## config.mk

```make
export PLATFORM = ihp-sg13g2
export DESIGN_NAME = frc_timer_flat
export DESIGN_NICKNAME = d
export VERILOG_FILES = /design/src/rtl/frc_timer_pkg.sv /design/src/rtl/frc_timer_if.sv /design/src/rtl/frc_prescaler.sv /design/src/rtl/frc_timer.sv /design/src/flat_wrapper.sv
export SDC_FILE = /design/constraint.sdc
export NUM_CORES = 1
export LEC_CHECK = 0
export BUFFER_PORTS_ARGS = -buffer_cell sg13g2_buf_2
export CORE_MARGIN = 24
export CORE_UTILIZATION = 55
export DETAILED_ROUTE_END_ITERATION = 8
export PLACE_DENSITY = 0.84
export SYNTH_ARGS = -nofsm -noshare
export SYNTH_HDL_FRONTEND = slang
export SYNTH_SLANG_ARGS = --single-unit
```

## constraint.sdc

```tcl
create_clock -name clk -period 2 [get_ports clk]
set_input_delay 0.1 -clock clk [delete_from_list [all_inputs] [get_ports clk]]
set_output_delay 0.1 -clock clk [all_outputs]
set_load 0.005 [all_outputs]
```

## src/rtl/frc_timer_pkg.sv

```systemverilog
// Shared definitions for the machine timer: register word map, CTRL field
// positions and reset constants.
package frc_timer_pkg;

  typedef enum logic [2:0] {
    FRC_MTIME_LO = 3'd0,
    FRC_MTIME_HI = 3'd1,
    FRC_CMP_LO   = 3'd2,
    FRC_CMP_HI   = 3'd3,
    FRC_CTRL     = 3'd4,
    FRC_STATUS   = 3'd5,
    FRC_RSVD6    = 3'd6,
    FRC_RSVD7    = 3'd7
  } frc_word_e;

  localparam int unsigned CTRL_EN        = 0;
  localparam int unsigned CTRL_PRESC_LSB = 8;

  localparam logic [63:0] MTIMECMP_RST = 64'hFFFF_FFFF_FFFF_FFFF;

  // The window is 32 bytes, so only address bits [31:5] take part in the match.
  function automatic logic frc_in_window(input logic [31:0] adr,
                                         input logic [31:0] base);
    return adr[31:5] == base[31:5];
  endfunction

endpackage

```

## src/rtl/frc_timer_if.sv

```systemverilog
// CPU I/O bus as seen by the machine timer: one-cycle strobes, registered read data.
interface frc_timer_if;
  logic        io_we;
  logic        io_re;
  logic [31:0] io_adr;
  logic [31:0] io_wdata;
  logic [31:0] io_rdata;
  logic        io_rvalid;

  modport master (
    output io_we, io_re, io_adr, io_wdata,
    input  io_rdata, io_rvalid
  );

  modport slave (
    input  io_we, io_re, io_adr, io_wdata,
    output io_rdata, io_rvalid
  );
endinterface

```

## src/rtl/frc_prescaler.sv

```systemverilog
// Prescaler for the machine timer: emits one tick every presc+1 enabled,
// non-halted cycles.
module frc_prescaler #(
  parameter int unsigned PRESC_W = 8
) (
  input  logic               clk,
  input  logic               rst,
  input  logic               en,
  input  logic               halt,
  input  logic [PRESC_W-1:0] presc,
  input  logic               clr,
  output logic               tick
);

  logic [PRESC_W-1:0] presc_cnt;
  logic               run;

  always_comb begin
    run  = en & ~halt;
    tick = run && (presc_cnt == presc);
  end

  always_ff @(posedge clk) begin
    if (rst) begin
      presc_cnt <= '0;
    end else if (clr || tick) begin
      presc_cnt <= '0;
    end else if (run) begin
      presc_cnt <= presc_cnt + PRESC_W'(1);
    end
  end

endmodule

```

## src/rtl/frc_timer.sv

```systemverilog
// Memory-mapped machine timer: 64-bit mtime, armed 64-bit compare, and the
// registered mtime >= mtimecmp level feeding the CSR interrupt logic.
module frc_timer
  import frc_timer_pkg::*;
#(
  parameter logic [31:0] IO_BASE = 32'hC000_0100,
  parameter int unsigned PRESC_W = 8
) (
  input  logic             clk,
  input  logic             rst,
  frc_timer_if.slave       io,
  input  logic             cpu_halt,
  output logic             frc_cntr_val_leq
);

  logic [63:0]        mtime;
  logic [63:0]        mtimecmp;
  logic [31:0]        hi_shadow;
  logic               cmp_armed;
  logic               ctrl_en;
  logic [PRESC_W-1:0] ctrl_presc;

  logic               hit;
  logic               wr;
  logic               rd;
  frc_word_e          word;
  logic               tick;
  logic [31:0]        ctrl_rd;
  logic [31:0]        rd_mux;
  logic               unused_adr;

  always_comb begin
    hit  = frc_in_window(io.io_adr, IO_BASE);
    wr   = io.io_we & hit;
    rd   = io.io_re & hit;
    word = frc_word_e'(io.io_adr[4:2]);
  end

  assign unused_adr = &{1'b0, io.io_adr[1:0]};

  frc_prescaler #(
    .PRESC_W (PRESC_W)
  ) u_presc (
    .clk   (clk),
    .rst   (rst),
    .en    (ctrl_en),
    .halt  (cpu_halt),
    .presc (ctrl_presc),
    .clr   (wr && (word == FRC_CTRL)),
    .tick  (tick)
  );

  always_comb begin
    ctrl_rd                              = '0;
    ctrl_rd[CTRL_EN]                     = ctrl_en;
    ctrl_rd[CTRL_PRESC_LSB +: PRESC_W]   = ctrl_presc;
  end

  // Read data is taken from the pre-write state, so a simultaneous write
  // never shows through on the same access.
  always_comb begin
    rd_mux = '0;
    case (word)
      FRC_MTIME_LO: rd_mux = mtime[31:0];
      FRC_MTIME_HI: rd_mux = hi_shadow;
      FRC_CMP_LO:   rd_mux = mtimecmp[31:0];
      FRC_CMP_HI:   rd_mux = mtimecmp[63:32];
      FRC_CTRL:     rd_mux = ctrl_rd;
      FRC_STATUS:   rd_mux = {30'd0, cmp_armed, frc_cntr_val_leq};
      default:      rd_mux = '0;
    endcase
  end

  always_ff @(posedge clk) begin
    if (rst) begin
      io.io_rdata  <= '0;
      io.io_rvalid <= 1'b0;
      hi_shadow    <= '0;
    end else begin
      io.io_rvalid <= rd;
      if (rd) begin
        io.io_rdata <= rd_mux;
        if (word == FRC_MTIME_LO) begin
          hi_shadow <= mtime[63:32];
        end
      end
    end
  end

  // A software write to either mtime half wins over a tick; the untouched
  // half holds and no carry is propagated that cycle.
  always_ff @(posedge clk) begin
    if (rst) begin
      mtime <= '0;
    end else if (wr && (word == FRC_MTIME_LO)) begin
      mtime[31:0] <= io.io_wdata;
    end else if (wr && (word == FRC_MTIME_HI)) begin
      mtime[63:32] <= io.io_wdata;
    end else if (tick) begin
      mtime <= mtime + 64'd1;
    end
  end

  always_ff @(posedge clk) begin
    if (rst) begin
      mtimecmp   <= MTIMECMP_RST;
      cmp_armed  <= 1'b1;
      ctrl_en    <= 1'b0;
      ctrl_presc <= '0;
    end else if (wr) begin
      case (word)
        FRC_CMP_LO: begin
          mtimecmp[31:0] <= io.io_wdata;
          cmp_armed      <= 1'b0;
        end
        FRC_CMP_HI: begin
          mtimecmp[63:32] <= io.io_wdata;
          cmp_armed       <= 1'b1;
        end
        FRC_CTRL: begin
          ctrl_en    <= io.io_wdata[CTRL_EN];
          ctrl_presc <= io.io_wdata[CTRL_PRESC_LSB +: PRESC_W];
        end
        default: ;
      endcase
    end
  end

  always_ff @(posedge clk) begin
    if (rst) begin
      frc_cntr_val_leq <= 1'b0;
    end else begin
      frc_cntr_val_leq <= cmp_armed && (mtime >= mtimecmp);
    end
  end

endmodule

```

## src/flat_wrapper.sv

```systemverilog
// flat-port wrapper written by rule: the top's interface ports become plain ports
module frc_timer_flat import frc_timer_pkg::*;
#(
  parameter logic [31:0] IO_BASE = 32'hC000_0100,
  parameter int unsigned PRESC_W = 8
)
  (clk, rst, cpu_halt, frc_cntr_val_leq, io_io_we, io_io_re, io_io_adr, io_io_wdata, io_io_rdata, io_io_rvalid);
  frc_timer_if io_i ();
  input  logic clk;
  input  logic rst;
  input  logic cpu_halt;
  output logic frc_cntr_val_leq;
  input wire logic [$bits(io_i.io_we)-1:0] io_io_we;
  input wire logic [$bits(io_i.io_re)-1:0] io_io_re;
  input wire logic [$bits(io_i.io_adr)-1:0] io_io_adr;
  input wire logic [$bits(io_i.io_wdata)-1:0] io_io_wdata;
  output wire logic [$bits(io_i.io_rdata)-1:0] io_io_rdata;
  output wire logic [$bits(io_i.io_rvalid)-1:0] io_io_rvalid;
  assign io_i.io_we = io_io_we;
  assign io_i.io_re = io_io_re;
  assign io_i.io_adr = io_io_adr;
  assign io_i.io_wdata = io_io_wdata;
  assign io_io_rdata = io_i.io_rdata;
  assign io_io_rvalid = io_i.io_rvalid;
  frc_timer #(.IO_BASE(IO_BASE), .PRESC_W(PRESC_W)) u_core (.clk(clk), .rst(rst), .io(io_i), .cpu_halt(cpu_halt), .frc_cntr_val_leq(frc_cntr_val_leq));
endmodule
```

## ihp-sg13g2_excerpts/config.mk

```make
# Excerpt of ihp-sg13g2/config.mk
# The design's config.mk overrides what is set with ?=.
export DONT_USE_CELLS += \
sg13g2_lgcp_1 \
sg13g2_sighold \
sg13g2_slgcp_1 \
sg13g2_dfrbp_2
export IO_PLACER_V ?= Metal2
export IO_PLACER_H ?= Metal3
export CORE_MARGIN ?= 17.5
export PLACE_DENSITY ?= 0.65
export MIN_ROUTING_LAYER    ?= Metal2
export MAX_ROUTING_LAYER    ?= Metal5
```

## ihp-sg13g2_excerpts/tech.lef

```lef
# Excerpt of ihp-sg13g2/lef/sg13g2_tech.lef
LAYER Metal2
  TYPE ROUTING ;
  DIRECTION VERTICAL ;
  PITCH 0.48 ;
  WIDTH 0.20 ;
END Metal2
LAYER Metal3
  TYPE ROUTING ;
  DIRECTION HORIZONTAL ;
  PITCH 0.42 ;
  WIDTH 0.20 ;
END Metal3
LAYER Metal4
  TYPE ROUTING ;
  DIRECTION VERTICAL ;
  PITCH 0.48 ;
  WIDTH 0.20 ;
END Metal4
LAYER Metal5
  TYPE ROUTING ;
  DIRECTION HORIZONTAL ;
  PITCH 0.42 ;
  WIDTH 0.20 ;
END Metal5
# Excerpt of ihp-sg13g2/lef/sg13g2_stdcell.lef
SITE CoreSite
  CLASS CORE ;
  SIZE 0.48 BY 3.78 ;
END CoreSite
```

## ihp-sg13g2_excerpts/setRC.tcl

```tcl
# Excerpt of ihp-sg13g2/setRC.tcl
# kohm/um and pF/um, for estimates until the routed wires are extracted.
set_layer_rc -layer Metal2 -resistance 2.53519E-03 -capacitance 1.69121E-04
set_layer_rc -layer Metal3 -resistance 1.54329E-03 -capacitance 1.82832E-04
set_layer_rc -layer Metal4 -resistance 6.31424E-04 -capacitance 1.66454E-04
set_layer_rc -layer Metal5 -resistance 6.84051E-04 -capacitance 8.57431E-05
set_wire_rc -signal -resistance 2.07259E-03 -capacitance 1.73072E-04
set_wire_rc -clock -resistance 2.48603E-03 -capacitance 1.44812E-04
```

## ihp-sg13g2_excerpts/cells.lib

```liberty
/* An excerpt, not the whole library; the values are those that the flow read. Cells: for some kinds
   of gate, the type with the most total area after synthesis of run 1. Some cells of the worst
   setup path after synthesis of run 1 are included. Delay tables are given for some arcs of that
   path, cut to the rows and columns near its slews and loads. Where several tables fit an arc's
   edges, the slowest sets its delay; tables that set no delay on this path are left out. The other
   tables are samples, cut to their first index points. Other cells, attributes and tables are
   omitted. */
/* ihp-sg13g2/lib/sg13g2_stdcell_typ_1p20V_25C.lib */
library (sg13g2_stdcell_typ_1p20V_25C) {
  delay_model : table_lookup;
  capacitive_load_unit (1,pf);
  leakage_power_unit : "1pW";
  time_unit : "1ns";
  voltage_unit : "1V";
  nom_temperature : 25;
  nom_voltage : 1.2;
  operating_conditions (sg13g2_stdcell_typ_1p20V_25C) {
    process : 1;
    temperature : 25;
    voltage : 1.2;
  }
  lu_table_template (TIMING_DELAY_7x7ds1) {
    variable_1 : input_net_transition;
    variable_2 : total_output_net_capacitance;
  }
  power_lut_template (passive_POWER_7x1ds1) {
    variable_1 : input_transition_time;
  }
  cell (sg13g2_a21oi_1) {
    area : 9.072;
    cell_leakage_power : 114.477;
    pin (Y) {
      direction : "output";
      function : "!((A1*A2)+B1)";
    }
    pin (A1) {
      direction : "input";
      capacitance : 0.00301392;
    }
    pin (A2) {
      direction : "input";
      capacitance : 0.00304949;
    }
    pin (B1) {
      direction : "input";
      capacitance : 0.00287829;
    }
  }
  cell (sg13g2_a221oi_1) {
    area : 14.5152;
    pin (Y) {
      direction : "output";
      function : "!((A1*A2)+(B1*B2)+C1)";
      timing () {
        related_pin : "B1";
        timing_sense : negative_unate;
        timing_type : combinational;
        when : "(A1 * !A2 * B2 * !C1)";
        cell_rise (TIMING_DELAY_7x7ds1) {
          index_1 ("0.0186, 0.0966");
          index_2 ("0.001, 0.0234");
          values ( \
            "0.0954356, 0.296232", \
            "0.122105, 0.32595" \
          );
        }
      }
    }
    pin (A1) {
      direction : "input";
      capacitance : 0.00296655;
    }
    pin (A2) {
      direction : "input";
      capacitance : 0.00300247;
    }
    pin (B1) {
      direction : "input";
      capacitance : 0.00292453;
    }
    pin (B2) {
      direction : "input";
      capacitance : 0.00302059;
    }
    pin (C1) {
      direction : "input";
      capacitance : 0.0028559;
    }
  }
  cell (sg13g2_and2_1) {
    area : 9.072;
    pin (X) {
      direction : "output";
      function : "(A*B)";
      timing () {
        related_pin : "B";
        timing_sense : positive_unate;
        timing_type : combinational;
        cell_rise (TIMING_DELAY_7x7ds1) {
          index_1 ("0.174, 0.3294, 0.6408");
          index_2 ("0.001, 0.0234");
          values ( \
            "0.12286, 0.19369", \
            "0.153264, 0.226618", \
            "0.194895, 0.275986" \
          );
        }
      }
    }
    pin (A) {
      direction : "input";
      capacitance : 0.00254256;
    }
    pin (B) {
      direction : "input";
      capacitance : 0.00253612;
    }
  }
  cell (sg13g2_buf_4) {
    area : 14.5152;
    pin (X) {
      direction : "output";
      function : "A";
      timing () {
        related_pin : "A";
        timing_sense : positive_unate;
        timing_type : combinational;
        cell_rise (TIMING_DELAY_7x7ds1) {
          index_1 ("0.0186, 0.0966");
          index_2 ("0.001, 0.0936");
          values ( \
            "0.0708627, 0.146472", \
            "0.112562, 0.189354" \
          );
        }
      }
    }
    pin (A) {
      direction : "input";
      capacitance : 0.00370215;
    }
  }
  cell (sg13g2_dfrbpq_1) {
    area : 48.9888;
    cell_leakage_power : 510.516;
    pin (Q) {
      direction : "output";
      function : "IQ";
      timing () {
        related_pin : "CLK";
        timing_sense : non_unate;
        timing_type : rising_edge;
        cell_rise (TIMING_DELAY_7x7ds1) {
          index_1 ("0.0186, 0.0966");
          index_2 ("0.001, 0.0234");
          values ( \
            "0.156312, 0.221556", \
            "0.193883, 0.259702" \
          );
        }
      }
    }
    pin (CLK) {
      direction : "input";
      capacitance : 0.00276968;
      internal_power () {
        rise_power (passive_POWER_7x1ds1) {
          index_1 ("0.0186, 0.0966, 0.174");
          values ( \
            "0.0110468, 0.0106605, 0.0106869" \
          );
        }
      }
    }
    pin (D) {
      direction : "input";
      capacitance : 0.00141962;
    }
    pin (RESET_B) {
      direction : "input";
      capacitance : 0.00508666;
    }
    ff (IQ,IQN) {
      clear : "RESET_B'";
      clocked_on : "CLK";
      next_state : "D";
    }
  }
  cell (sg13g2_nand4_1) {
    area : 10.8864;
    pin (Y) {
      direction : "output";
      function : "!(A*B*C*D)";
      timing () {
        related_pin : "C";
        timing_sense : negative_unate;
        timing_type : combinational;
        cell_fall (TIMING_DELAY_7x7ds1) {
          index_1 ("0.0186, 0.0966");
          index_2 ("0.001, 0.0234");
          values ( \
            "0.0791897, 0.257114", \
            "0.10484, 0.287102" \
          );
        }
      }
    }
    pin (A) {
      direction : "input";
      capacitance : 0.00287103;
    }
    pin (B) {
      direction : "input";
      capacitance : 0.00301034;
    }
    pin (C) {
      direction : "input";
      capacitance : 0.00302907;
    }
    pin (D) {
      direction : "input";
      capacitance : 0.00299934;
    }
  }
  cell (sg13g2_nor2_1) {
    area : 7.2576;
    cell_leakage_power : 82.9235;
    pin (Y) {
      direction : "output";
      function : "!(A+B)";
    }
    pin (A) {
      direction : "input";
      capacitance : 0.00304068;
    }
    pin (B) {
      direction : "input";
      capacitance : 0.00291906;
    }
  }
  cell (sg13g2_nor3_2) {
    area : 16.3296;
    pin (Y) {
      direction : "output";
      function : "!(A+B+C)";
      timing () {
        related_pin : "A";
        timing_sense : negative_unate;
        timing_type : combinational;
        cell_rise (TIMING_DELAY_7x7ds1) {
          index_1 ("0.0186, 0.0966");
          index_2 ("0.001, 0.0468, 0.078");
          values ( \
            "0.0698204, 0.274513, 0.411829", \
            "0.0948904, 0.301871, 0.439684" \
          );
        }
      }
    }
    pin (A) {
      direction : "input";
      capacitance : 0.00575969;
    }
    pin (B) {
      direction : "input";
      capacitance : 0.0057518;
    }
    pin (C) {
      direction : "input";
      capacitance : 0.00557185;
    }
  }
  cell (sg13g2_o21ai_1) {
    area : 9.072;
    cell_leakage_power : 126.64;
    pin (Y) {
      direction : "output";
      function : "!((A1+A2)*B1)";
      timing () {
        related_pin : "A2";
        timing_sense : negative_unate;
        timing_type : combinational;
        cell_fall (TIMING_DELAY_7x7ds1) {
          index_1 ("0.0186, 0.0966");
          index_2 ("0.001, 0.0234, 0.039");
          values ( \
            "0.0393224, 0.133673, 0.19786", \
            "0.0625656, 0.168741, 0.233757" \
          );
        }
      }
    }
    pin (A1) {
      direction : "input";
      capacitance : 0.00337155;
    }
    pin (A2) {
      direction : "input";
      capacitance : 0.0033406;
    }
    pin (B1) {
      direction : "input";
      capacitance : 0.00320963;
    }
  }
}
```

---- Use of the excerpt's cells after synthesis of run 1 ----
instances and area
  cell              number  total area (um2)
  dfrbpq_1          212     10385.6
  a21oi_1           245     2222.6
  o21ai_1           192     1741.8
  nor2_1            168     1219.3
  a221oi_1          29      420.9
  and2_1            44      399.2
  nand4_1           18      196.0
  buf_4             3       43.5
  nor3_2            1       16.3
  other types (26)  775     7156.9
  total             1687    23802.2

---- Slew, load and delay along the worst setup path after synthesis of run 1 ----
OpenSTA, ideal clock, no wires.
start of the path
  path kind ............................... flip-flop to flip-flop
  clock arrival at the launching flip-flop .. 0.0000 ns
arcs
  cell      timing arc  edges         slew at the input (ns)  fanout  load (pF)  cell delay (ns)
  dfrbpq_1  CLK -> Q    rise -> rise  0.0000                  1       0.0087     0.1698
  buf_8     A -> X      rise -> rise  0.0467                  7       0.0202     0.0771
  and3_1    B -> X      rise -> rise  0.0249                  1       0.0087     0.1276
  buf_8     A -> X      rise -> rise  0.0541                  6       0.0175     0.0796
  nand4_1   C -> Y      rise -> fall  0.0240                  1       0.0036     0.1012
  buf_4     A -> X      fall -> fall  0.0925                  8       0.0259     0.1154
  or4_1     A -> X      fall -> fall  0.0367                  1       0.0036     0.2023
  buf_4     A -> X      fall -> fall  0.0448                  4       0.0203     0.0885
  nor3_2    A -> Y      fall -> rise  0.0313                  7       0.0211     0.1638
  and2_1    B -> X      rise -> rise  0.1880                  1       0.0039     0.1347
  buf_4     A -> X      rise -> rise  0.0339                  6       0.0185     0.0934
  and3_1    C -> X      rise -> rise  0.0364                  1       0.0035     0.1181
  o21ai_1   A2 -> Y     rise -> fall  0.0366                  1       0.0029     0.0531
  a221oi_1  B1 -> Y     fall -> rise  0.0435                  1       0.0014     0.1076
at the end point
  arrival ................................. 1.6320 ns
  required time ........................... 1.8621 ns
  path slack .............................. 0.2301 ns

==> results.md, run 1 <==
- The routed design could run at a clock period as short as 1.91 ns.
- Entering global routing, the biggest net connects 9 pins.
- The run finished with clean final reports.
- The via count of the first global-routing pass is 12600.
- For the pin with the worst max-slew slack, the measured transition is 0.439 ns.
- The reg-to-reg endpoint is u_core.mtime[54]$_SDFFE_PP0P_.
- The clock tree root driver cell is sg13g2_buf_8.
- The clock passes through at most 3 buffers.
- Counting every sink on the clock net gives 212.
- By area the synthesized netlist is led by sg13g2_dfrbpq_1 44%, sg13g2_a21oi_1 9.3%, sg13g2_o21ai_1 7.3%.
- For flop-to-flop paths, the worst setup slack is 0.09 ns.
- For this design the top-level I/O count stands at 103.
- The number of setup violations in the final report is 0.
- The hold path startpoint is io_io_wdata[30].
- From left edge to right edge, the die measures 256 um.
- The net switching power is 1.45 mW.
- For this run, the register share of the synthesized area comes to 43.6%.
- The area taken by multi-input logic gates is 11700 um2.
- Summed over all nets, the half-perimeter wirelength after detailed placement is 46600 um.
- The count of cell types in the netlist is 35.
- The final count of pins violating max slew is 0.
- Once placement completed, the tool counted placed cells totaling 2042.
- The number of maximum-capacitance violations is 0.
- In this run the vertical extent of the chip is 256 um.
- The max-fanout violation count was 0.
- The number of placement rows is 54.
- For this configuration, the core starts out at a cell density of 56.1%.
- The per-cell routed wire length is 28.5 um.
- Per report_power, the sequential group accounts for 59.7% of the total.
- The worst setup path is of the reg -> reg kind.
- The wire length of the first global-routing pass is 89700 um.
- The internal power of the cells totals 7.85 mW.
- The most critical setup path has its startpoint at u_core.mtime[9]$_SDFFE_PP0P_.
- The area of all sequential standard cells is 10400 um2.
- The total power is 9.30 mW.
- STA classifies the critical path endpoint as a flip-flop.
- The worst min-delay path class is in -> reg.
- The analysis attributes to cell leakage a power of 1060 nW.
- The highest layer touched by signal routing is Metal5.
- The first routing iteration left 1022 violations.
- Clock-pin slew was measured on the worst setup and hold paths at 0.03 ns.
- The TritonCTS clock tree is built.
- The number of stages on the worst hold path is 3.
- The total CTS buffers is 32.
- The finished cells cover 28000 um2.
- The worst setup path is launched from a flip-flop.
- The post-synthesis register bit count is 212.
- The number of fill cells in the layout is 2097.
- Across all layers, the routed design uses 13500 vias.
- The H-tree depth is 2.
- After detailed routing, the number of remaining DRC violations is 0.
- The post-detailed-route count of antenna-violating nets is 0.
- The clock skew after layout is 0.0148 ns.
- A synthesized cell averages 14.1 um2.
- The design received a total of 0 well taps at floorplan.
- Measured against its own limit, the worst slew margin works out to 82.5%.
- The area of the die is 65600 um2.
- The count of buffers added on input and output ports is 100.
- From synthesis to final layout, the design area changed by 17.7%.
- The number of antenna violations at the first check in global routing came to 0.
- The area of the core region is 42400 um2.
- The startpoint of the worst-slack reg-to-reg timing path is u_core.mtime[9]$_SDFFE_PP0P_.
- In this run, the combinational gates consume 3.1% of the power.
- The post-detailed-routing wire length is 59200 um.
- Net switching is 15.6% of the power.
- The peak fanout along the critical path is 6.
- The standard cell area after detailed placement is 26600 um2.
- The number of nets in the layout is 2148.
- The total Metal3 wirelength after detailed routing is 25800 um.
- For this run, the number of Yosys warnings is 1.
- The share of the clock period used by the worst path is 95.4%.
- Clock latency on the worst-skew pair, taken at its later pin, is 0.31 ns.
- The final-report hold violation count is 0.
- The peak supply drop is 9.05 mV.
- STA puts the critical path data arrival time at 2.07 ns.
- Global routing used 11.6% of the available tracks across all layers.
- In this run the cell area of the synthesized design comes to 23800 um2.
- After global routing the overflow that remains totals 0.
- The routed via count divided by cell count is 6.51.
- The aggregate negative setup slack is 0 ns.
- The cell count after synthesis is 1687.
- Static timing analysis puts the maximum clock frequency at 524 MHz.
- Setup repair after global routing left no endpoint under its margin.
- The power per unit of standard cell area is 332 nW/um2.
- The number of cells traversed by the worst register-to-register path is 8.
- At the end of routability-driven placement, the weighted congestion stood at 0.580.
- The synthesized design devotes to its leading area cell type 43.6% of total area.
- 0 antenna diodes ended up in the layout.
- The final cell count without fillers is 2079.
- For hold timing, the worst endpoint is u_core.mtimecmp[62]$_SDFFE_PP1P_.
- The routed length on Metal4 is 5480 um.
- For this block, wires on Metal2 add up to 27800 um.
- The first TritonRoute pass finished after 5 iterations.
- Cells with a size suffix above 1 make up 8.56% of the layout.
- In this run, the clock network consumes 37.2% of the power.
- STA puts the critical path data required time at 2.16 ns.
- sg13g2_dfrbpq_1 takes more of the synthesized area than any other cell.
- The utilization of the core after routing is 66.1%.
per-stage QoR:
step	setup slack, ns	hold slack [ns]
after detailed placement	0.0889	0.256
after floorplan	0.230	0.206
after global placement	0.129	0.253
final	0.0917	0.0334
after global routing	0.00487	0.00999
after CTS	0.140	0.0111
critical path, cell delays in order, from the launching register on:
cell             delay [ns]
sg13g2_dfrbpq_1        0.26
sg13g2_nand3_1         0.23
sg13g2_or3_1           0.27
sg13g2_or4_1           0.32
sg13g2_nor3_2          0.14
sg13g2_buf_1           0.18
sg13g2_and3_1          0.15
sg13g2_o21ai_1         0.08
sg13g2_a221oi_1        0.14
repair_timing:
item	in CTS	in global routing
resized for setup	0	0
endpoints found under the setup margin	0	1
setup buffers	0	2
hold endpoints to repair	3	0
hold buffers	1	0
worst max-delay path by stage:
stage / slack (ns) / end
final: 0.09 / u_core.mtime[54]$_SDFFE_PP0P_
after global routing: 0.005 / u_core.mtime[60]$_SDFFE_PP0P_
after CTS: 0.14 / u_core.mtime[54]$_SDFFE_PP0P_
after detailed placement: 0.09 / u_core.mtimecmp[7]$_SDFFE_PP1P_
after global placement: 0.13 / u_core.mtimecmp[6]$_SDFFE_PP1P_
after floorplan: 0.23 / u_core.mtime[57]$_SDFFE_PP0P_
registers in the layout (all words and copies together), names as in the netlist:
| register | flops |
|---|---|
| u_core.hi_shadow | 32 |
| u_core.io.io_rvalid | 1 |
| u_core.cmp_armed | 1 |
| u_core.frc_cntr_val_leq | 1 |
| u_core.ctrl_presc | 8 |
| u_core.mtimecmp | 64 |
| u_core.ctrl_en | 1 |
| u_core.io.io_rdata | 32 |
| u_core.mtime | 64 |
| u_core.u_presc.presc_cnt | 8 |
per-layer routing:
layer / track usage, % / vias up
Metal2: 29.1 / 6176
Metal1: - / 6559
Metal3: 17.9 / 772
Metal5: 0 / -
Metal4: 0.729 / 19
power groups by stage:
stage,Combinational [mW],Clock [mW],Sequential (mW)
floorplan,0.142,0,5.60
global placement,0.270,0,5.60
detailed placement,0.273,0,5.60
CTS,0.276,3.46,5.55
global route,0.316,3.61,5.55
finish,0.290,3.46,5.55
cells in the mapped netlist:
cell type and number:
sg13g2_xnor2_1 16, sg13g2_nor4_1 17, sg13g2_a21oi_1 245, sg13g2_buf_4 3, sg13g2_buf_2 29, sg13g2_and4_1 9, sg13g2_xor2_1 19, sg13g2_nor3_1 34
sg13g2_and2_1 44, sg13g2_nor2_1 168, sg13g2_o21ai_1 192, sg13g2_a21o_1 10, sg13g2_a221oi_1 29, sg13g2_mux4_1 5, sg13g2_or3_1 3, sg13g2_or4_1 2
sg13g2_nor4_2 2, sg13g2_nand4_1 18, sg13g2_buf_1 134, sg13g2_buf_8 6, sg13g2_a22oi_1 71, sg13g2_nand2_2 1, sg13g2_nand3_1 36, sg13g2_nand2_1 163
sg13g2_nor3_2 1, sg13g2_and3_1 19, sg13g2_tiehi 1, sg13g2_mux2_1 7, sg13g2_or2_1 3, sg13g2_nand3b_1 4, sg13g2_dfrbpq_1 212, sg13g2_nor2_2 1
sg13g2_nand2b_1 80, sg13g2_nor2b_1 49, sg13g2_inv_1 54
layout make-up:
cell class / instances / area share [%]
Clock buffer: 33 / 4.95
Clock inverter: 1 / 0.0388
Inverter: 54 / 1.05
Multi-Input combinational cell: 1248 / 41.7
Sequential cell: 212 / 37.1
Tie cell: 212 / 5.49
Timing Repair Buffer: 319 / 9.68
cells in the final DEF (no fill, tap or decap), types with 4 or more instances in the layout:
master	n
sg13g2_a21o_1	10
sg13g2_a21oi_1	245
sg13g2_a221oi_1	29
sg13g2_a22oi_1	71
sg13g2_and2_1	44
sg13g2_and3_1	19
sg13g2_and4_1	9
sg13g2_buf_1	179
sg13g2_buf_16	28
sg13g2_buf_2	127
sg13g2_buf_4	4
sg13g2_buf_8	13
sg13g2_dfrbpq_1	212
sg13g2_inv_1	54
sg13g2_mux2_1	7
sg13g2_mux4_1	5
sg13g2_nand2_1	163
sg13g2_nand2b_1	80
sg13g2_nand3_1	36
sg13g2_nand3b_1	4
sg13g2_nand4_1	18
sg13g2_nor2_1	168
sg13g2_nor2b_1	49
sg13g2_nor3_1	34
sg13g2_nor4_1	17
sg13g2_o21ai_1	192
sg13g2_tiehi	212
sg13g2_xnor2_1	16
sg13g2_xor2_1	19
logic make-up after synthesis:
logic type / count (synthesis) / share of synthesized area [%]
flip-flops: 212 / 43.6
AO/OA/AOI/OAI: 547 / 22.2
AND/OR/NAND/NOR: 654 / 23.5
other: 1 / 0.0305
multiplexers: 12 / 1.33
buffers and inverters: 226 / 7.20
XOR/XNOR: 35 / 2.13
No activity file was read; power rests on OpenSTA's default activity.
==> run 2, diff against run 1 <==
==> constraint.sdc (replaced) <==
create_clock -name clk -period 2.2 [get_ports clk]
set_input_delay 0.11 -clock clk [delete_from_list [all_inputs] [get_ports clk]]
set_output_delay 0.11 -clock clk [all_outputs]
set_load 0.005 [all_outputs]
==> results.md, run 2 (synthesized netlist as in run 1, its figures left out) <==
- The flow ran to the end, and the final reports show no timing, DRC or antenna violations.
- The critical path's slowest cell is sg13g2_or4_1.
- The power per unit of standard cell area is 306 nW/um2.
- The max-fanout violation count was 0.
- The TritonCTS clock tree is built.
- The number of buffers between clock root and the deepest sink is 3.
- For this configuration, the core starts out at a cell density of 56.1%.
- The net switching power is 1.32 mW.
- Entering global routing, the biggest net connects 9 pins.
- The startpoint of the worst-slack reg-to-reg timing path is u_core.mtime[2]$_SDFFE_PP0P_.
- STA classifies the critical path startpoint as a flip-flop.
- The endpoint kind of the worst setup timing path is a flip-flop.
- The number of antenna repair diodes is 0.
- The clock latency of the later-clocked register in the worst-skew pair is 0.31 ns.
- The final count of pins violating max slew is 0.
- The area overhead of the layout relative to synthesis is 15.9%.
- The part of the total power dissipated in sequential elements is 59.7%.
- The internal power consumption is 7.13 mW.
- The finished layout cell area is 27600 um2.
- The critical path's top delay family is simple AND/OR/NAND/NOR gates.
- The post-detailed-route count of antenna-violating nets is 0.
- The routed layout has 13300 vias.
- The number of top-level pins is 103.
- The required time at the worst-slack endpoint is 2.37 ns.
- In this run, CTS created clock tree buffers numbering 32.
- The die outline width is 256 um.
- Summed over all cells, the static leakage comes to 1070 nW.
- The cell depth of the worst setup path is 9.
- The worst setup path is of the reg -> reg kind.
- The clock share of power is 37.2%.
- Detailed routing placed a total of 25500 um of wire on Metal3.
- In the layout the commonest cells are 245 x sg13g2_a21oi_1, 212 x sg13g2_dfrbpq_1, 212 x sg13g2_tiehi.
- On the final layout, the worst clock skew is 0.0105 ns.
- After detailed routing, the average wire length per cell comes to 28.8 um.
- Net switching is 15.7% of the power.
- The worst relative slew slack is 77.9%.
- The initial detailed-routing violation count is 1098.
- The post-CTS clock slew at the launch and capture registers of the worst setup and hold paths is 0.03 ns.
- The area of the die is 65600 um2.
- The register-to-register setup slack is 0.21 ns.
- The via count of the first global-routing pass is 12400.
- After floorplanning, the core was divided into 54 placement rows.
- For the pin with the worst max-slew slack, the measured transition is 0.554 ns.
- Timing would allow up to 503 MHz.
- The share of final-layout standard cells stronger than drive strength 1 is 7.76%.
- The number of fill cells in the layout is 2162.
- The number of clock sinks is 212.
- The largest registers in the layout are u_core.mtime x64, u_core.mtimecmp x64.
- The last weighted congestion value of the routability-driven placer is 0.574.
- Excluding fillers, the count of instances in the completed layout stands at 2037.
- The number of nets in the layout is 2106.
- The aggregate negative setup slack is 0 ns.
- Setup violations remaining at the end of the flow were counted as 0.
- In this design, the stage delay of the slowest critical-path cell is 0.31 ns.
- The peak fanout along the critical path is 8.
- The completed layout was analyzed and its total power is 8.45 mW.
- Across the run, the number of max-cap violations was 0.
- The standard cell area after detailed placement is 26200 um2.
- The HPWL after detailed placement is 46400 um.
- The Metal2 layer wirelength in the final routing is 28000 um.
- The post-cts hold buffer count is 0.
- The area of the core region is 42400 um2.
- The share of the clock period used by the worst path is 90.4%.
- The number of stages on the worst hold path is 3.
- In the routed design, unresolved DRC markers number 0.
- The combined buffer and inverter count along the critical path is 1.
- Setup repair after global routing left no endpoint under its margin.
- The length of the first detailed-routing pass in iterations is 5.
- The wire length of the first global-routing pass is 89200 um.
- The number of antenna violations at the first check in global routing was 0.
- Port buffering added 100 buffers.
- Counting tap cells, the placed design contains a total of 2003 instances.
- The post-detailed-routing wire length is 58600 um.
- The worst setup margin is 0.211 ns.
- The peak supply drop is 8.18 mV.
- The routed via count divided by cell count is 6.54.
- The hold path startpoint is io_io_wdata[30].
- The most critical setup path has its startpoint at u_core.mtime[2]$_SDFFE_PP0P_.
- The final-report hold violation count came to 0.
- At the placement stage, the worst setup path has a slack of 0.196 ns.
- Tap insertion was completed with 0 tapcells.
- Global routing used 11.6% of the available tracks across all layers.
- The worst min-delay path class is in -> reg.
- The height of the die is 256 um.
- In this design, the critical path's most frequently occurring cell is sg13g2_and3_1.
- The smallest clock period supported by the final layout is computed as 1.99 ns.
- In this run the clock root is driven by a sg13g2_buf_8.
- STA puts the critical path data arrival time at 2.15 ns.
- The routed length on Metal4 is 5020 um.
- After global routing the overflow that remains totals 0.
- In this run the number of H-tree levels came out at 2.
- Walking the worst path, the cells encountered are and3_1, nand4_1, buf_2, or4_1, nor2_2, and3_1, a21oi_1, nand2b_1, a221oi_1.
- The most common cell after layout, fill and taps aside is sg13g2_a21oi_1.
- The part of the total power dissipated in combinational logic is 3.1%.
- The number of cells traversed by the worst register-to-register path is 9.
==> run 2: cell count changes in the layout (fill, tap and decap cells not counted), sizes merged <==
| cell | change |
|---|---|
| buf | -41 |
| dlygate4sd3 | -1 |
==> run 2: final timing paths <==
check / to
min: u_core.mtimecmp[62]$_SDFFE_PP1P_
min reg2reg: u_core.io.io_rdata[0]$_SDFFE_PP0P_
max reg2reg: u_core.mtime[50]$_SDFFE_PP0P_
max: u_core.mtime[50]$_SDFFE_PP0P_
==> run 2: power by group through the flow <==
| stage | clock (mW) | combinational (mW) | sequential, mW |
|---|---|---|---|
| final | 3.15 | 0.259 | 5.05 |
| after global routing | 3.28 | 0.284 | 5.04 |
| after CTS | 3.15 | 0.247 | 5.05 |
| after detailed placement | 0 | 0.246 | 5.09 |
| after global placement | 0 | 0.240 | 5.09 |
| after floorplan | 0 | 0.129 | 5.09 |
==> run 2: metrics by stage <==
stage | util (%) | hold slack (ns)
2_1_floorplan | - | 0.216
3_3_place_gp | 61.7 | 0.289
4_1_cts | 65.0 | 0.0239
6_report | 65.1 | 0.0440
3_5_place_dp | 61.7 | 0.293
5_1_grt | 65.1 | 0.0323
==> run 2: what timing repair did <==
action | CTS | global route
resized for setup | 0 | 1
setup buffers | 0 | 0
endpoints found under the setup margin | 0 | 1
==> run 2: metal layers <==
| layer | vias up | share of wire, % | track usage (%) |
|---|---|---|---|
| Metal5 | - | 0.16 | 0 |
| Metal4 | 13 | 8.6 | 0.636 |
| Metal3 | 755 | 43 | 17.8 |
| Metal2 | 6051 | 48 | 29.2 |
| Metal1 | 6493 | - | - |
==> run 2: final cells by class <==
cell class	instances	area, um2	area share, %
multi-input cells	1248	11700	42.4
clock inverters	1	10.9	0.0394
tie cells	212	1540	5.57
inverters	54	294	1.06
repair buffers	277	2280	8.24
clock buffers	33	1390	5.03
flip-flops and latches	212	10400	37.6
==> run 2: worst reg2reg max path, stage by stage, from the launching register on <==
cell             delay (ns)
sg13g2_dfrbpq_1        0.25
sg13g2_and3_1          0.24
sg13g2_nand4_1         0.14
sg13g2_buf_2           0.17
sg13g2_or4_1           0.31
sg13g2_nor2_2          0.19
sg13g2_and3_1          0.23
sg13g2_a21oi_1         0.09
sg13g2_nand2b_1        0.09
sg13g2_a221oi_1        0.13
==> run 3, diff against run 2 <==
--- a/config.mk
+++ b/config.mk
@@ -5,11 +5,12 @@
 export SDC_FILE = /design/constraint.sdc
 export NUM_CORES = 1
 export LEC_CHECK = 0
+export ABC_AREA = 1
 export BUFFER_PORTS_ARGS = -buffer_cell sg13g2_buf_2
 export CORE_MARGIN = 24
 export CORE_UTILIZATION = 55
 export DETAILED_ROUTE_END_ITERATION = 8
-export PLACE_DENSITY = 0.84
+export PLACE_DENSITY = 0.85
 export SYNTH_ARGS = -nofsm -noshare
 export SYNTH_HDL_FRONTEND = slang
 export SYNTH_SLANG_ARGS = --single-unit
==> results.md, run 3 <==
- The startpoint of the worst-slack reg-to-reg timing path is u_core.mtime[1]$_SDFFE_PP0P_.
- Summing the areas of all compound-gate instances in the mapped netlist gives 26.8% of the synthesized area.
- During tapcell insertion the tool placed 0 well taps.
- Following the worst setup path forward leads to its endpoint at u_core.mtime[63]$_SDFFE_PP0P_.
- The routed via count divided by cell count is 6.38.
- The floorplan step set the die width to 251 um.
- The share of the clock period used by the worst path is 117%.
- Dividing the detail-routed wire length by the instance count gives 27.3 um.
- The area of the core region is 40700 um2.
- The TritonCTS clock tree is built.
- After legalization and detailed placement, the total HPWL measured 45600 um.
- Grouping stages by cell kind, the critical path spends the most delay in simple AND/OR/NAND/NOR gates.
- After synthesis, the largest family of logic cells by area is compound AO/OA/AOI/OAI gates.
- The net switching power is 1.33 mW.
- Setup repair after global routing could not meet its margin everywhere.
- The share of final-layout standard cells stronger than drive strength 1 is 11.4%.
- The highest layer touched by signal routing is Metal5.
- The standard cell area after detailed placement is 25800 um2.
- The detailed router put a total of 28000 um of wire on Metal2.
- The count of cell types in the netlist is 34.
- The number of nets in the layout is 2188.
- The number of buffers between clock root and the deepest sink is 3.
- The die covers 63100 um2.
- The cell count after synthesis is 1670.
- Counting every sink on the clock net gives 212.
- The area of the mapped netlist is 22700 um2.
- The total power is 8.47 mW.
- The post-synthesis xor/xnor area fraction is 1.41%.
- The checks that failed: setup timing.
- The length of the first detailed-routing pass in iterations is 5.
- The last weighted congestion value of the routability-driven placer is 0.504.
- The number of input and output port buffers inserted is 100.
- The clock latency of the later-clocked register in the worst-skew pair is 0.31 ns.
- The most frequent cell after synthesis is sg13g2_a21oi_1.
- The via count of the first global-routing pass came to 12400.
- For this design the ratio of total power to cell area is 307 nW/um2.
- Counting buffers and inverters, the worst setup path is 20 cells deep.
- By count the netlist is led by 287 x sg13g2_a21oi_1, 258 x sg13g2_o21ai_1, 243 x sg13g2_inv_1, 212 x sg13g2_dfrbpq_1, 158 x sg13g2_nand2_1.
- The tightest min-delay check is of the in -> reg type.
- The final count of pins violating max slew is 0.
- The critical path's slowest cell is sg13g2_nand4_1.
- The maximum clock frequency is 390 MHz.
- Measured against the total synthesized area, the mux share comes to 0%.
- For this run, the number of Yosys warnings is 1.
- Dividing the synthesized area by the synthesized cell count gives 13.6 um2.
- Leaving out fill and tap cells, the most frequent cells in the layout are 273 x sg13g2_a21oi_1, 258 x sg13g2_o21ai_1, 234 x sg13g2_inv_1.
- The most common cell after layout, fill and taps aside is sg13g2_a21oi_1.
- The longest individual stage delay on the worst path is 0.20 ns.
- STA classifies the critical path startpoint as a flip-flop.
- The first global-routing pass estimated 86900 um of wire.
- The number of top-level pins is 103.
- Of the total synthesized cell area, the portion taken by AND, OR, NAND and NOR gates is 16.3%.
- In this run the critical register-to-register path is captured at u_core.mtime[63]$_SDFFE_PP0P_.
- The clock tree root driver cell is sg13g2_buf_8.
- After layout, the worst setup slack is -0.363 ns.
- TritonCTS created 32 clock buffers.
- The routed length on Metal4 is 5900 um.
- The clock tree synthesis step divided the H-tree into 2 levels.
- The post-detailed-routing wire length is 57900 um.
- The internal power of the cells totals 7.13 mW.
- In the final layout, the registers with the most flip-flops are u_core.mtime x64, u_core.mtimecmp x64.
- Together, buffers and inverters on the worst path number 3.
- The required time at the worst-slack endpoint is 2.38 ns.
- The share of Yosys cell area claimed by the top area cell type is 45.8%.
- In the synthesized netlist the dominant register cell turns out to be sg13g2_dfrbpq_1.
- The number of placement rows is 53.
- The clock period minus final worst setup slack is 2.56 ns.
- The post-synthesis sequential area ratio is 45.8%.
- The peak supply drop is 7.58 mV.
- The repair_antennas step left the layout with diodes totalling 0.
- The post-synthesis cell type with the largest combined area is sg13g2_dfrbpq_1.
- The starting density of the core is 55.8%.
- The number of DRC violations after detailed routing is 0.
- In this run switching power makes up 15.8% of total power.
- The total global-route track usage is 11.9%.
- The floorplan step set the die height to 251 um.
- The synthesized design contains 212 register bits.
- Global routing finished with a remaining overflow of 0.
- The endpoint kind of the worst setup timing path is a flip-flop.
- The area growth from synthesis to layout is 21.6%.
- The number of antenna violations at the first check in global routing is 0.
- The peak fanout along the critical path is 3.
- The signal on the critical path passes through nand2_2, nor3_2, nand4_1, nor3_2, nand4_1, buf_2, nor3_2, inv_2, nor2_2, nand3_1, nor3_2, nand3_1, buf_1, nor4_2, and2_2, nand3_1, nand2b_1, nand3_1, nand2_1, a21oi_2.
- After the first detailed-routing iteration, the DRC count stood at 1154.
- The part of the total power dissipated in combinational logic is 3.4%.
- The type of the worst setup path is reg -> reg.
- The number of cells traversed by the worst register-to-register path is 20.
- In the post-synthesis netlist, the biggest area contributors are sg13g2_dfrbpq_1 46%, sg13g2_a21oi_1 11%, sg13g2_o21ai_1 10%.
- For the worst setup path, the data arrival time is 2.75 ns.
- The number of maximum-capacitance violations is 0.
- The flow ran to the end, but the final reports show violations.
- The aggregate negative setup slack is -7.43 ns.
- Tracing the worst setup path back leads to its startpoint at u_core.mtime[1]$_SDFFE_PP0P_.
- The total Metal3 wirelength after detailed routing is 23900 um.
- The max-fanout violation count was 0.
- In this run, flip-flops and latches consume 59.6% of the power.
- The post-detailed-route count of antenna-violating nets is 0.
- The number of setup violations in the final report is 35.
- For this design the static power due to leakage is 966 nW.
- Entering global routing, the biggest net connects 9 pins.
- The finished cells cover 27600 um2.
- The final-report hold violation count came to 0.
- Setup slack on the worst reg-to-reg path comes out at -0.36 ns.
- For this block, the via count after detailed routing is 13500.
- For the pin with the worst max-slew slack, the measured transition is 0.423 ns.
- In this run the tightest slew margin relative to its limit is 83.1%.
- The clock skew after layout is 0.00816 ns.
- After clock tree synthesis, the clock-pin slew on the worst setup and hold paths is 0.03 ns.
- The clock share of power is 37.0%.
run 3: through the flow:
step / util (%) / instances / hold WS, ns / setup WS (ns)
6_report: 67.9 / 2119 / 0.0325 / -0.363
5_1_grt: 67.9 / 2119 / 0.0140 / -0.550
4_1_cts: 67.5 / 2113 / 0.0122 / -0.224
3_5_place_dp: 63.3 / 2054 / 0.280 / -0.267
3_3_place_gp: 63.3 / 2054 / 0.275 / -0.0895
2_1_floorplan: - / 1881 / 0.206 / -0.213
run 3: repair_timing:
item | 4_1_cts | 5_1_grt
setup buffers | 29 | 15
hold buffers | 2 | 0
pin swaps | 23 | 30
endpoints found under the setup margin | 33 | 38
hold endpoints to repair | 2 | 0
resized for setup | 28 | 34
run 3: layout make-up:
type | instances | area, um2
tie cells | 212 | 1540
clock buffers | 33 | 1390
clock inverters | 1 | 10.9
fillers | 1997 | 13100
repair buffers | 318 | 2640
inverters | 244 | 1350
multi-input cells | 1099 | 10300
flip-flops and latches | 212 | 10400
run 3: power by group through the flow:
stage	combinational, mW	sequential (mW)	clock, mW
5_1_grt	0.316	5.04	3.28
3_3_place_gp	0.260	5.09	0
2_1_floorplan	0.138	5.09	0
4_1_cts	0.271	5.05	3.15
3_5_place_dp	0.267	5.09	0
6_report	0.284	5.05	3.14
run 3: logic make-up (layout without fill, tap and decap cells):
family,Yosys count,after routing
other,1,212
and+or+nand+nor,436,436
buffers and inverters,358,596
AOI/OAI and AO/OA,641,641
DFF,212,212
xor gates and xnor gates,22,22
run 3: worst min path at each step:
stage | startpoint | end | slack, ns | depth (start not counted)
6_report | io_io_wdata[20] | u_core.mtimecmp[20]$_SDFFE_PP1P_ | 0.03 | 3
5_1_grt | io_io_wdata[20] | u_core.mtimecmp[20]$_SDFFE_PP1P_ | 0.01 | 3
4_1_cts | io_io_wdata[20] | u_core.mtimecmp[20]$_SDFFE_PP1P_ | 0.01 | 3
3_5_place_dp | u_core.hi_shadow[18]$_SDFFE_PP0P_ | u_core.hi_shadow[18]$_SDFFE_PP0P_ | 0.28 | 2
3_3_place_gp | u_core.hi_shadow[20]$_SDFFE_PP0P_ | u_core.hi_shadow[20]$_SDFFE_PP0P_ | 0.27 | 2
2_1_floorplan | io_io_re | u_core.io.io_rvalid$_SDFF_PP0_ | 0.21 | 1
run 3: tightest hold or removal path, stage by stage:
cell and delay [ns]:
sg13g2_buf_2 0.06, sg13g2_a21oi_1 0.06, sg13g2_o21ai_1 0.04
run 3: per-layer routing:
metal   track usage, %  vias to the layer above
Metal1               -                     6534
Metal2            30.2                     6120
Metal3            17.5                      836
Metal4            1.27                       20
Metal5               0                        -
